**src/rtl/memory_access.sv**
```systemverilog
// memory_access: RV32I MEM stage with a req/ack data-memory port, branch resolution and the MEM/WB register.
// Accesses that see no ack for TIMEOUT cycles are abandoned and reported as bus errors.
module memory_access #(
  parameter int TIMEOUT = 15
) (
  input  logic        clk,
  input  logic        rst,
  input  logic [31:0] ALU_co_pype,
  input  logic [31:0] read_data2_pype2,
  input  logic [31:0] PCBranch_pype,
  input  logic [31:0] PCp4_pype2,
  input  logic [4:0]  WReg_pype2,
  input  logic        RegWrite_pype2,
  input  logic [1:0]  MemtoReg_pype2,
  input  logic [1:0]  MemRW_pype2,
  input  logic [2:0]  MemBranch_pype2,
  input  logic [31:0] Instraction_pype2,
  output logic        dmem_req,
  output logic        dmem_we,
  output logic [31:0] dmem_addr,
  output logic [31:0] dmem_wdata,
  output logic [3:0]  dmem_be,
  input  logic [31:0] dmem_rdata,
  input  logic        dmem_ack,
  output logic        stall,
  output logic        branch_taken,
  output logic [31:0] branch_target,
  output logic        misalign,
  output logic        bus_err,
  output logic [31:0] mem_rdata_pype3,
  output logic [31:0] ALU_co_pype3,
  output logic [31:0] PCp4_pype3,
  output logic [4:0]  WReg_pype3,
  output logic        RegWrite_pype3,
  output logic [1:0]  MemtoReg_pype3
);
  localparam logic [7:0] TO = 8'(TIMEOUT);
  typedef enum logic [1:0] {IDLE, BUSY, ERR} state_t;
  state_t      state;
  logic [7:0]  cnt;
  logic [31:0] r_addr, r_wdata, c_addr, c_wdata, ld_data;
  logic [3:0]  r_be, c_be;
  logic [2:0]  r_f3, f3, eff_f3;
  logic [1:0]  r_lo, eff_lo;
  logic [15:0] lane;
  logic        r_we, c_we, memop, word, half, aligned, busy, issue, bubble, cond, is_load;
  always_comb begin
    f3 = Instraction_pype2[14:12];
    memop = MemRW_pype2 == 2'b01 || MemRW_pype2 == 2'b10;
    word = f3[1];
    half = !f3[1] && f3[0];
    aligned = word ? ALU_co_pype[1:0] == 2'b00 : !(half && ALU_co_pype[0]);
    c_we = MemRW_pype2 == 2'b10;
    c_addr = {ALU_co_pype[31:2], 2'b00};
    c_be = !c_we || word ? 4'b1111 : (half ? 4'b0011 : 4'b0001) << ALU_co_pype[1:0];
    c_wdata = word ? read_data2_pype2 : half ? {2{read_data2_pype2[15:0]}} : {4{read_data2_pype2[7:0]}};
    busy = state == BUSY;
    issue = rst && state == IDLE && memop && aligned;
    bubble = state == ERR || (state == IDLE && memop && !aligned);
    // the request fields are replayed from the issue-cycle snapshot while waiting
    dmem_req = issue || (rst && busy);
    dmem_we = busy ? r_we : c_we;
    dmem_addr = busy ? r_addr : c_addr;
    dmem_be = busy ? r_be : c_be;
    dmem_wdata = busy ? r_wdata : c_wdata;
    stall = dmem_req && !dmem_ack;
    is_load = busy ? !r_we : MemRW_pype2 == 2'b01;
    eff_lo = busy ? r_lo : ALU_co_pype[1:0];
    eff_f3 = busy ? r_f3 : f3;
    lane = 16'(dmem_rdata >> {eff_lo, 3'b000});
    ld_data = eff_f3[1] ? dmem_rdata :
              eff_f3[0] ? {{16{!eff_f3[2] && lane[15]}}, lane} :
                          {{24{!eff_f3[2] && lane[7]}}, lane[7:0]};
    cond = MemBranch_pype2 == 3'b001 ? ALU_co_pype == 32'd0 :
           MemBranch_pype2 == 3'b010 ? ALU_co_pype != 32'd0 :
           MemBranch_pype2 == 3'b011 ? ALU_co_pype == 32'd1 :
           MemBranch_pype2 == 3'b101 ? ALU_co_pype == 32'd0 :
           MemBranch_pype2 == 3'b100 || MemBranch_pype2 == 3'b110;
    branch_taken = rst && cond && !stall;
    branch_target = PCBranch_pype;
  end
  always_ff @(posedge clk) begin
    if (!rst) begin
      state <= IDLE;
      cnt <= '0;
      {r_addr, r_wdata, r_be, r_we, r_lo, r_f3} <= '0;
      {misalign, bus_err} <= '0;
      {mem_rdata_pype3, ALU_co_pype3, PCp4_pype3, WReg_pype3, RegWrite_pype3, MemtoReg_pype3} <= '0;
    end else begin
      misalign <= state == IDLE && memop && !aligned;
      bus_err <= state == ERR;
      if (!stall) begin
        mem_rdata_pype3 <= bubble || !is_load ? '0 : ld_data;
        ALU_co_pype3 <= bubble ? '0 : ALU_co_pype;
        PCp4_pype3 <= bubble ? '0 : PCp4_pype2;
        WReg_pype3 <= bubble ? '0 : WReg_pype2;
        RegWrite_pype3 <= !bubble && RegWrite_pype2;
        MemtoReg_pype3 <= bubble ? '0 : MemtoReg_pype2;
      end
      if (issue && !dmem_ack) begin
        state <= TO == 8'd1 ? ERR : BUSY;
        cnt <= 8'd1;
        {r_addr, r_wdata, r_be, r_we, r_lo, r_f3} <= {c_addr, c_wdata, c_be, c_we, ALU_co_pype[1:0], f3};
      end else if (busy && dmem_ack) begin
        state <= IDLE;
        cnt <= '0;
      end else if (busy) begin
        state <= cnt + 8'd1 == TO ? ERR : BUSY;
        cnt <= cnt + 8'd1;
      end else if (state == ERR) begin
        state <= IDLE;
        cnt <= '0;
      end
    end
  end
endmodule

```
**config.mk**
```make
export PLATFORM = asap7
export DESIGN_NAME = memory_access
export DESIGN_NICKNAME = d
export VERILOG_FILES = /design/src/rtl/memory_access.sv
export SDC_FILE = /design/constraint.sdc
export NUM_CORES = 1
export LEC_CHECK = 0
export BUFFER_PORTS_ARGS = -buffer_cell BUFx2_ASAP7_75t_R
export CAP_MARGIN = 20
export CELL_PAD_IN_SITES_DETAIL_PLACEMENT = 1
export CELL_PAD_IN_SITES_GLOBAL_PLACEMENT = 1
export CORE_MARGIN = 3
export CORE_UTILIZATION = 38
export CORNER = TC
export DETAILED_ROUTE_END_ITERATION = 7
export PLACE_DENSITY_LB_ADDON = 0.1
export SYNTH_ARGS = -nofsm -noshare
export SYNTH_HDL_FRONTEND = slang
export SYNTH_SLANG_ARGS = --single-unit
```
**constraint.sdc**
```tcl
# times in ps, capacitances in fF
create_clock -name clk -period 345 [get_ports clk]
set_input_delay 34.5 -clock clk [delete_from_list [all_inputs] [get_ports clk]]
set_output_delay 34.5 -clock clk [all_outputs]
set_load 10 [all_outputs]
```
Yosys cells after proc, flatten, opt, wreduce, memory -nomap -nowiden

Cells that the tools add are included.

Bitwise operators: 1
$mul: 0
Div/mod/pow operators: 0
Add/sub/neg operators: 1
Mux-type cells: 32
Equality and inequality tests: 12
Shift-type cells: 2
Reduce and logical (&&, ||, !) cells: 39
Order comparisons: 0

Operator list:

| operator                                                         | number |
|---|---|
| 32-bit 2-to-1 mux                                                | 9 |
| 32-bit by 1-bit == test with 1-bit output, second input constant | 1 |
| 32-bit zero test                                                 | 1 |
| 32-bit nonzero test                                              | 1 |
| 32-bit by 5-bit right shift with 16-bit output                   | 1 |
| 1-bit logical AND                                                | 16 |
| 8-bit 2-to-1 mux                                                 | 2 |
| 2-bit 2-to-1 mux                                                 | 6 |
| 1-bit 2-to-1 mux                                                 | 11 |
| 1-bit zero test                                                  | 10 |
| 3-bit == test, second input constant                             | 3 |
| 8-bit by 1-bit adder with 8-bit output, second input constant    | 1 |
| 8-bit by 4-bit == test with 1-bit output, second input constant  | 1 |
| 4-bit 2-to-1 mux                                                 | 2 |
| 3-bit by 2-bit == test with 1-bit output, second input constant  | 2 |
| 1-bit logical OR                                                 | 6 |
| 5-bit 2-to-1 mux                                                 | 1 |
| 2-bit by 1-bit == test with 1-bit output, second input constant  | 2 |
| 2-bit == test, second input constant                             | 2 |
| 2-bit zero test                                                  | 2 |
| 4-bit nonzero test                                               | 1 |
| 2-bit by 2-bit left shift with 4-bit output                      | 1 |
| 3-bit by 1-bit == test with 1-bit output, second input constant  | 1 |
| 3-bit 2-to-1 mux                                                 | 1 |
| other kinds (3)                                                  | 3 |

Memory bits (writable): 0
Bits in latches: 0
ROM bits: 0
Bits of input ports: 208
Word-level logic and storage cells: 105
Register bits after elaboration: 188
Memories kept: 0

Longest topological paths before layout

Gate-level depths: netlist of the first run.

Depth after elaboration: 10
Mapped depth: 11
Mapped depth without buffers: 7

Worst setup path before layout of the first run

Ideal clock, no wire load.

Path type: register to output
Start point: register state[1]
End point: output branch_taken
Path slack: -11.1 ps
Cell stages (with the launch flop): 9
Required time: 310.5 ps
Data arrival time: 321.6 ps
Path through: DFFHQNx1 BUFx6f BUFx3 NAND2x1 OA21x2 NOR2x1 BUFx2 INVx1 AND4x1

Word-level cells in the longest chain between the ends: 8

RTL lines:

| what                            | line | RTL |
|---|---|---|
| start: declaration              | 39   | `state_t state;` |
| start signal: assignment        | 101  | `state <= TO == 8'd1 ? ERR : BUSY;` |
| start signal: assignment        | 108  | `state <= cnt + 8'd1 == TO ? ERR : BUSY;` |
| 2-bit zero test                 | 58   | `issue = rst && state == IDLE && memop && aligned;` |
| 1-bit logical AND (3 in series) | 58   |  |
| 1-bit logical OR (*)            | 61   | `dmem_req = issue \|\| (rst && busy);` |
| 1-bit logical AND (*)           | 66   | `stall = dmem_req && !dmem_ack;` |
| via stall                       | 25   | `output logic stall,` |
| 1-bit zero test (*)             | 79   | `branch_taken = rst && cond && !stall;` |
| 1-bit logical AND (*)           | 79   |  |
| end: declaration                | 26   | `output logic branch_taken,` |

Mark *: on every way through the listed nets, which the timed path passes. The rest lies on a longest branch.

Final worst setup path of the first run

Start point: register state[1]
End point: output dmem_wdata[15]

Word-level cells in the longest chain between the ends: 2

RTL lines:

| what                                     | line | RTL |
|---|---|---|
| 2-bit by 1-bit == test with 1-bit output | 57   | `busy = state == BUSY;` |
| 32-bit 2-to-1 mux                        | 65   | `dmem_wdata = busy ? r_wdata : c_wdata;` |
| end: declaration                         | 21   | `output logic [31:0] dmem_wdata,` |

No other way between the ends.

==> flow_summary.yaml, run 1 <==
synthesis:
  synthesis.area_um2: 135
  yosysUniqueCellTypes: 35
  postSynthAreaPerCell_um2: 0.124
  synth_ff_type: "DFFHQNx1"
  synth-seq-cells: 188
  synth-seq-area-share_pct: 40.5
  synthArstFlopShare_pct: 0
  yosys_warnings: 1
  netlist_instances: 1093
detailed_routing:
  vias: 13600
  m3_length_um: 2540
  drt-m2-wl_um: 1880
  ant_nets: 0
  wl_m4_um: 801
  firstDrtPassIters: 4
  drc: 0
  wirelength_um: 5630
  drt_iter0_markers: 365
  post_drt_wl_per_cell_um: 3.08
  viasPerCell: 7.42
layout:
  drive_gt1_share_pct: 54.9
  final_nets: 1887
  most-common-layout-cells: "529 x BUFx2, 187 x DFFHQNx1, 129 x INVx1"
  antenna_cells: 0
  final_common_cell: "BUFx2"
  syn2layout_area_growth_pct: 48.0
sta:
  rsz0062_at_grt: "true"
  max_slew_margin_pct: 42.7
  finalHoldViolCount: 0
  finalCriticalPeriod_ps: 378
  whs_ps: 6.34
  worst_pin_slew_ps: 183
  final_max_slew_viol_count: 0
  setup_ws_ps: -33.2
  max_freq_ghz: 2.64
  setup_violations: 63
  finalSetupTns_ps: -1591
  min_period_over_period_pct: 110
  fin_worst_skew_ps: 5.69
power_and_ir_drop:
  peakVddDrop_v: 0.00403
  leakagePower_nw: 203
  p_sw_share_pct: 33.3
  p_total_mw: 1.91
  p_sw_mw: 0.636
  pwr-share-comb_pct: 30.4
  seq_power_share_pct: 37.4
  clockPowerShare_pct: 32.2
  pwr_density_cell_nw_per_um2: 9540
  p_int_mw: 1.27
global_route:
  grt_pass1_wl_um: 7790
  grt_pass1_vias: 12800
  grt_max_degree: 73
  grt_overflow_total: 0
  track_usage_pct: 10.2
critical_path:
  arrival_ps: 344
  cpPeakStageDelay_ps: 69
  cpMostUsedCell: "BUFx6f"
  r2r_setup_slack_ps: -0.6
  crit_chain: "BUFx6f > BUFx3 > AND2x4 > BUFx6f > BUFx12f > NAND2x1 > OA21x2 > BUFx6f"
  slowest_stage: "DFFHQNx1"
  reg2reg_depth: 8
  worstSetupStartpoint: "state[1]$_SDFFE_PP0P_"
  crit_fanout: 11
  cp_data_required_time_ps: 311
  critPathCaptureType: "primary output"
  timing.rr.end: "mem_rdata_pype3[17]$_SDFFE_PN0N_"
  crit_type: "register to primary output"
  r2r-start: "state[0]$_SDFFE_PN0P_"
  start_kind: "register"
place:
  port_buffers: 322
  gp_congestion: 0.552
  place_ws_ps: -38.6
  post-dp-hpwl_um: 3600
floorplanning:
  start_util_pct: 39.2
  fp.dieW_um: 24.9
  core_um2: 345
  row_count: 68
  dieArea_um2: 618
  die_h_um: 24.9
  ios: 418
clocking:
  h-tree-depth: 4
  cts.sinks: 188
  clockRootBuffer: "BUFx4"
  cts_made_buffers: 17
  cts.reportedPaths.clkPinSlew_ps: 19
  cts_tree: "built"
  clockBufferDepth: 2
  clk_latency_ps: 88
min_path:
  hold-path-endpoint: "mem_rdata_pype3[10]$_SDFFE_PN0N_"
  whs_path_depth: 4
  worstHoldStart: "dmem_rdata[10]"
  hold_class: "input port to register"
run_status:
  outcome: "finished with violations"
  failed_checks: "setup timing"
run:
  drv_cap: 0
## cell families after synthesis
| kind of cell | Yosys count | share of synthesized area (%) |
|---|---|---|
| AND/OR/NAND/NOR | 265 | 17.7 |
| XOR/XNOR | 1 | 0.119 |
| other | 1 | 0.0323 |
| AO/OA/AOI/OAI | 379 | 30.1 |
| buffers and inverters | 259 | 11.6 |
| flip-flops | 188 | 40.5 |
## per-stage QoR
| step | std cells | utilization [%] | instance area (um^2) |
|---|---|---|---|
| CTS | 1789 | 55.8 | 192 |
| detailed placement | 1475 | 45.9 | 158 |
| global placement | 1475 | 45.9 | 158 |
| finish | 1828 | 58.1 | 200 |
| global route | 1828 | 58.1 | 200 |
| floorplan | 1094 | - | 135 |
## critical path, delay by kind of cell (launching register included)
kind | cells | cell delay, ps
AND/OR/NAND/NOR | 2 | 40
AO/OA/AOI/OAI | 1 | 24
flip-flops | 1 | 69
buffers and inverters | 5 | 116
## state kept, by name (all words and copies together) (netlist names), 3 cells and up
| register | flops |
|---|---|
| r_f3 | 3 |
| r_be | 4 |
| ALU_co_pype3 | 32 |
| WReg_pype3 | 5 |
| cnt | 8 |
| r_addr | 30 |
| r_wdata | 32 |
| mem_rdata_pype3 | 32 |
| PCp4_pype3 | 32 |
## cell usage after synthesis, types with 6 or more instances
master / count / share of area, %
AND3x1: 22 / 1.4
AND4x1: 7 / 0.53
BUFx3: 12 / 0.78
OA211x2: 81 / 7.0
NOR2x1: 42 / 2.7
OR2x2: 6 / 0.39
AND2x2: 41 / 2.7
AO221x1: 8 / 0.86
BUFx2: 107 / 5.8
OAI21x1: 13 / 1.1
INVx1: 131 / 4.2
OR4x1: 11 / 0.83
OR3x1: 18 / 1.2
AO21x1: 122 / 7.9
OA21x2: 31 / 2.3
DFFHQNx1: 188 / 41
NAND2x1: 109 / 7.0
BUFx6f: 6 / 0.65
AO32x1: 114 / 9.8
## how the worst max path moves through the flow
stage | end | slack, ps | depth (start not counted)
after floorplan | branch_taken | 1 | 8
after global placement | branch_taken | -39 | 9
after detailed placement | branch_taken | -39 | 9
after CTS | branch_taken | -37 | 8
after global routing | branch_taken | -49 | 8
final | dmem_wdata[15] | -33 | 8
## final cells by class
class	instances	area, um^2
Sequential cell	188	54.8
Tie cell	2	0.0875
Timing Repair Buffer	690	61.7
Clock inverter	10	1.63
Multi-Input combinational cell	646	66.8
Fill cell	2626	145
Tap cell	136	3.97
Inverter	134	6.07
Clock buffer	22	5.23
## what timing repair did
action,in CTS,in global routing
hold buffers,261,16
cloned,7,10
pin swaps,4,8
endpoints found under the hold margin,155,16
setup endpoints to repair,71,100
gates resized for setup,212,84
setup buffers,14,14
## power by group through the flow
| stage | Clock (mW) | Combinational (mW) | Sequential, mW |
|---|---|---|---|
| detailed placement | 0 | 0.464 | 0.735 |
| finish | 0.615 | 0.581 | 0.714 |
| floorplan | 0 | 0.371 | 0.733 |
| global placement | 0 | 0.463 | 0.735 |
| CTS | 0.618 | 0.557 | 0.712 |
| global route | 0.636 | 0.602 | 0.714 |
## metal layers
metal | GRT usage [%] | vias to the layer above | share of wire, %
M6 | 0.177 | 2 | 0.16
M2 | 19.5 | 7271 | 33
M3 | 19.2 | 1005 | 45
M7 | 0 | - | 0
M4 | 6.33 | 261 | 14
M5 | 4.97 | 24 | 7.1
M1 | - | 5006 | -
Note: power is estimated with default switching activity, not from simulation.
==> inputs of run 2 (changes only) <==
Settings changed: ABC_AREA set to 1, CORE_UTILIZATION 38 to 39, GPL_TIMING_DRIVEN set to 0.
==> run 2 against run 1 <==
  * Via count up 4.5%
  * Area after synthesis up 15%
  * Utilization down 1.1 points
  * Global-route usage up 0.082 points
  * Sequential share of layout area down 2.8 points
  * Non-clock buffer count up 32
  * Critical path depth unchanged
  * Critical endpoint is now dmem_wdata[28]
  * Power up 11%
  * Fmax up 4.4%
  * Clock-buffer cell count up 1
  * Combinational power up 34%
  * The run still ends with setup timing unresolved
  * Largest power group is now combinational cells
  * Hold slack worse by 3.7 ps
==> flow_summary.yaml, run 2 <==
layout:
  most-common-layout-cells: "572 x BUFx2, 192 x INVx1, 188 x DFFHQNx1"
  final_area_um2: 224
  final_core_util_pct: 56.9
  drive_gt1_share_pct: 48.7
  final_nets: 2139
  final_common_cell: "BUFx2"
  n_fill_cell: 3027
  seq_area_um2: 54.8
  multiInputGateArea_um2: 85.2
  syn2layout_area_growth_pct: 43.3
  instances_no_fill: 2090
  antenna_cells: 0
synthesis:
  synth_area_leaders: "DFFHQNx1 35%, AO21x1 9.3%, AOI21x1 7.2%"
  yosysUniqueCellTypes: 32
  synth-seq-cells: 188
  postSynthAreaPerCell_um2: 0.118
  synthArstFlopShare_pct: 0
  yosys_warnings: 1
  ys_top_cells_by_count: "194 x INVx1, 188 x DFFHQNx1, 165 x AO21x1"
  yosysTopAreaCell: "DFFHQNx1"
  netlist_instances: 1319
  synth-seq-area-share_pct: 35.1
  post-synth-top-count-cell: "INVx1"
  synth_top_area_share_pct: 35.1
  synth_ff_type: "DFFHQNx1"
  synthesis.area_um2: 156
global_route:
  grt_overflow_total: 0
  grt_pass1_vias: 14000
  grt_max_degree: 20
  track_usage_pct: 10.3
  grt_pass1_wl_um: 8520
critical_path:
  r2r-start: "state[0]$_SDFFE_PN0P_"
  r2r_setup_slack_ps: 10
  cp_data_required_time_ps: 311
  start_kind: "register"
  critPathCaptureType: "primary output"
  crit_type: "register to primary output"
  reg2reg_depth: 12
  timing.rr.end: "mem_rdata_pype3[6]$_SDFFE_PN0N_"
  arrival_ps: 328
  crit_fanout: 7
  worstSetupStartpoint: "state[0]$_SDFFE_PN0P_"
clocking:
  clk_latency_ps: 89
  h-tree-depth: 4
  cts_tree: "built"
  clockBufferDepth: 2
  cts.sinks: 188
  cts_made_buffers: 17
  clockRootBuffer: "BUFx4"
  cts.reportedPaths.clkPinSlew_ps: 23
power_and_ir_drop:
  leakagePower_nw: 210
  peakVddDrop_v: 0.00386
  pwr_density_cell_nw_per_um2: 9500
detailed_routing:
  ant_nets: 0
  post_drt_wl_per_cell_um: 2.86
  firstDrtPassIters: 4
  wirelength_um: 5970
  viasPerCell: 6.78
  drt_iter0_markers: 221
  vias: 14200
  drc: 0
sta:
  setup_ws_ps: -17.1
  max_slew_margin_pct: 70.6
  finalCriticalPeriod_ps: 362
  finalHoldViolCount: 0
  setup_violations: 69
  worst_pin_slew_ps: 94.1
  min_period_over_period_pct: 105
  rsz0062_at_grt: "true"
  final_max_slew_viol_count: 0
  max_freq_ghz: 2.76
  fin_worst_skew_ps: 5.95
floorplanning:
  start_util_pct: 39.7
  fp.dieW_um: 26.0
  row_count: 73
  die_h_um: 26.0
  ios: 418
  core_um2: 393
  dieArea_um2: 676
min_path:
  hold_class: "input port to register"
  hold-path-endpoint: "r_addr[15]$_SDFFE_PN0P_"
  whs_path_depth: 5
  worstHoldStart: "ALU_co_pype[15]"
run_status:
  failed_checks: "setup timing"
  outcome: "finished with violations"
run:
  drv_cap: 0
place:
  detailed_place.area_um2: 186
  place_ws_ps: -26.5
  gp_congestion: 0.568
  placed_cells: 1818
  post-dp-hpwl_um: 4560
  port_buffers: 352
-- run 2: changes by cell type after synthesis, moves of 9 or more --
cell / delta
OR3x1: -9
NAND2x1: -10
NOR2x1: +86
NOR3x1: +10
AO22x1: +71
AOI21x1: +93
AND3x1: -13
OAI21x1: +43
OA21x2: -14
AO32x1: -114
AO21x1: +43
INVx1: +63
-- run 2: kinds of logic (layout without fill, tap and decap cells) --
group / after synthesis / after routing / synth area share (%)
flip-flops: 188 / 188 / 35.1
AO/OA/AOI/OAI: 481 / 481 / 33.4
AND/OR/NAND/NOR: 319 / 319 / 19.1
other: 1 / 2 / 0.0280
XOR/XNOR: 1 / 1 / 0.103
buffers and inverters: 329 / 953 / 12.2
-- run 2: how the worst max path moves through the flow --
stage | to | slack [ps] | cells after the start
floorplan | branch_taken | 0.07 | 11
global placement | mem_rdata_pype3[23]$_SDFFE_PN0N_ | -27 | 9
detailed placement | mem_rdata_pype3[27]$_SDFFE_PN0N_ | -26 | 9
CTS | branch_taken | -25 | 11
global route | dmem_wdata[30] | -30 | 8
finish | dmem_wdata[28] | -17 | 8
-- run 2: area by class of cell --
type,instances,share of cell area [%]
buffer,126,5.55
clock buffer,23,2.47
clock inverter,9,0.613
inverter,199,4.00
multi-input combinational,801,38.1
sequential,188,24.5
tap,146,1.90
tie,2,0.0391
timing repair buffer,596,22.8
-- run 2: worst max-delay path, stage by stage (launching register included) --
cell and delay [ps]:
DFFHQNx1 55, BUFx6f 23, INVx6 9, NAND2x2 24, BUFx6f 33, BUFx12f 22
NOR2x2 10, AO21x1 26, BUFx6f 23
-- run 2: metal layers --
layer / up-vias / GRT usage (%) / routed length [um]
M1: 5547 / - / -
M2: 7588 / 19.5 / 2030
M3: 776 / 20.0 / 2730
M4: 263 / 6.12 / 765
M5: 4 / 4.74 / 448
M6: 0 / 0 / 3
M7: - / 0 / 0
-- run 2: power by group --
group / switching [mW] / total (mW) / internal [mW]
logic: 0.483 / 0.779 / 0.297
registers: 0.0179 / 0.713 / 0.695
clock network: 0.273 / 0.631 / 0.359
-- run 2: through the flow --
| stage | hold WS [ps] | total power, mW | TNS, ps |
|---|---|---|---|
| floorplan | 41.4 | 1.23 | 0 |
| global placement | 64.1 | 1.39 | -526 |
| detailed placement | 64.1 | 1.39 | -521 |
| CTS | 0.370 | 2.12 | -1133 |
| global route | 0.280 | 2.18 | -1729 |
| finish | 2.63 | 2.12 | -787 |
-- run 2: what timing repair did --
action / CTS / global route
hold endpoints to repair: 167 / 5
cloned: 6 / 5
resized for setup: 316 / 50
hold buffers: 195 / 5
setup buffers: 16 / 18
setup endpoints to repair: 90 / 120
pin swaps: 9 / 9
==> inputs of run 3 (changes only) <==
--- a/config.mk
+++ b/config.mk
@@ -10,3 +10,3 @@
 export CAP_MARGIN = 20
-export CELL_PAD_IN_SITES_DETAIL_PLACEMENT = 1
+export CELL_PAD_IN_SITES_DETAIL_PLACEMENT = 0
 export CELL_PAD_IN_SITES_GLOBAL_PLACEMENT = 1
==> constraint.sdc (replaced) <==
# times in ps, capacitances in fF
create_clock -name clk -period 345 [get_ports clk]
set_input_delay 69 -clock clk [delete_from_list [all_inputs] [get_ports clk]]
set_output_delay 69 -clock clk [all_outputs]
set_load 10 [all_outputs]
==> run 3 against run 2 <==
  * The flow still finishes with violations (setup timing)
  * Cell count fell by 7.7%
  * First-iteration DRC count increased by 19%
  * Clock skew up 1.1 ps
  * Routed wire length decreased by 6.1%
  * Largest cell class unchanged
==> flow_summary.yaml, run 3 (synthesized netlist as in run 2, its figures left out) <==
run_status:
  outcome: "finished with violations"
  failed_checks: "setup timing"
sta:
  worst_pin_slew_ps: 84.2
  finalSetupTns_ps: -3122
  final_max_slew_viol_count: 0
  finalHoldViolCount: 0
  max_freq_ghz: 2.54
  finalCriticalPeriod_ps: 394
  fin_worst_skew_ps: 7.04
  max_slew_margin_pct: 73.7
  rsz0062_at_grt: "true"
  setup_ws_ps: -48.9
  setup_violations: 74
  min_period_over_period_pct: 114
detailed_routing:
  m3_length_um: 2320
  post_drt_wl_per_cell_um: 2.90
  wirelength_um: 5610
  vias: 13500
  firstDrtPassIters: 4
  viasPerCell: 6.97
  drt_iter0_markers: 262
  ant_nets: 0
  drt-m2-wl_um: 1910
  drc: 0
  wl_m4_um: 822
layout:
  syn2layout_area_growth_pct: 36.1
  final_nets: 1979
  final_area_um2: 212
  drive_gt1_share_pct: 44.1
  antenna_cells: 0
  most-common-layout-cells: "408 x BUFx2, 189 x INVx1, 188 x DFFHQNx1"
  instances_no_fill: 1930
  final_common_cell: "BUFx2"
  n_fill_cell: 2276
floorplanning:
  core_um2: 393
  fp.dieW_um: 26.0
  dieArea_um2: 676
  ios: 418
  start_util_pct: 39.7
  row_count: 73
  die_h_um: 26.0
global_route:
  track_usage_pct: 9.65
  grt_pass1_vias: 12500
  grt_pass1_wl_um: 7900
  grt_max_degree: 19
  grt_overflow_total: 0
power_and_ir_drop:
  pwr_density_cell_nw_per_um2: 9760
  peakVddDrop_v: 0.00334
  leakagePower_nw: 200
clocking:
  cts.sinks: 188
  clk_latency_ps: 91
  h-tree-depth: 4
  clockRootBuffer: "BUFx4"
  cts_made_buffers: 17
  cts_tree: "built"
  cts.reportedPaths.clkPinSlew_ps: 22
  clockBufferDepth: 2
min_path:
  hold_class: "input port to register"
place:
  port_buffers: 352
  detailed_place.area_um2: 187
  gp_congestion: 0.586
  placed_cells: 1818
  post-dp-hpwl_um: 4390
critical_path:
  critPathCaptureType: "primary output"
  crit_fanout: 7
  arrival_ps: 325
  cp_data_required_time_ps: 276
  crit_type: "register to primary output"
  start_kind: "register"
run:
  drv_cap: 0
==> run 3: cell count changes in the layout (fill, tap and decap cells not counted), sizes merged <==
cell / change
BUF: -161
INV: +1
==> run 3: final timing paths <==
path / cells after the start / to / slack, ps / start
worst max-delay path: 8 / dmem_wdata[28] / -49 / state[0]$_SDFFE_PN0P_
worst min-delay path: 3 / r_we$_SDFFE_PN0P_ / 4 / MemRW_pype2[1]
worst max register to register: 13 / mem_rdata_pype3[25]$_SDFFE_PN0N_ / -2 / state[0]$_SDFFE_PN0P_
worst min register to register: 2 / ALU_co_pype3[3]$_SDFFE_PN0N_ / 66 / ALU_co_pype3[3]$_SDFFE_PN0N_
==> run 3: routing by layer <==
metal	track usage [%]	up-vias	share of wire [%]
M3	16.6	772	41
M5	5.94	4	10
M7	0	-	0
M4	6.57	311	15
M1	-	5227	-
M6	0	0	0
M2	18.9	7137	34
==> run 3: worst max-delay path, stage by stage, from the launching register on <==
cell	delay, ps
DFFHQNx1	56
BUFx6f	24
INVx6	8
NAND2x2	22
BUFx6f	32
BUFx12f	21
NOR2x1	11
AO21x1	25
BUFx6f	23
==> run 3: what timing repair did <==
item / CTS / global route
setup buffers: 22 / 17
gates cloned: 8 / 7
hold buffers: 30 / 2
endpoints found under the setup margin: 90 / 206
endpoints found under the hold margin: 30 / 2
pin swaps: 24 / 17
gates resized for setup: 322 / 51
==> run 3: through the flow <==
stage | setup WS [ps] | util, % | hold slack [ps] | power, mW
final | -48.9 | 54.0 | 4.20 | 2.07
after global routing | -62.8 | 54.0 | 0.0648 | 2.13
after CTS | -52.9 | 53.0 | 0.0240 | 2.06
after detailed placement | -73.2 | 47.5 | 65.7 | 1.39
after global placement | -72.2 | 47.5 | 65.8 | 1.39
after floorplan | -25.8 | - | 66.8 | 1.24
==> run 3: area by class of cell <==
cell class                 count  area, um^2  share of cell area, %
timing repair buffer         438        40.0                   18.8
multi-input combinational    801        85.0                   40.0
buffer                       124        12.6                   5.93
sequential                   188        54.8                   25.8
clock buffer                  22        5.09                   2.40
clock inverter                10        1.43                  0.673
inverter                     199        9.03                   4.25
tie                            2      0.0875                 0.0412
tap                          146        4.26                   2.01
==> run 3: report_power, final <==
group / leakage, nW / internal [mW] / switching (mW)
registers: 41.9 / 0.695 / 0.0172
logic: 149 / 0.283 / 0.471
clock network: 9.05 / 0.331 / 0.275
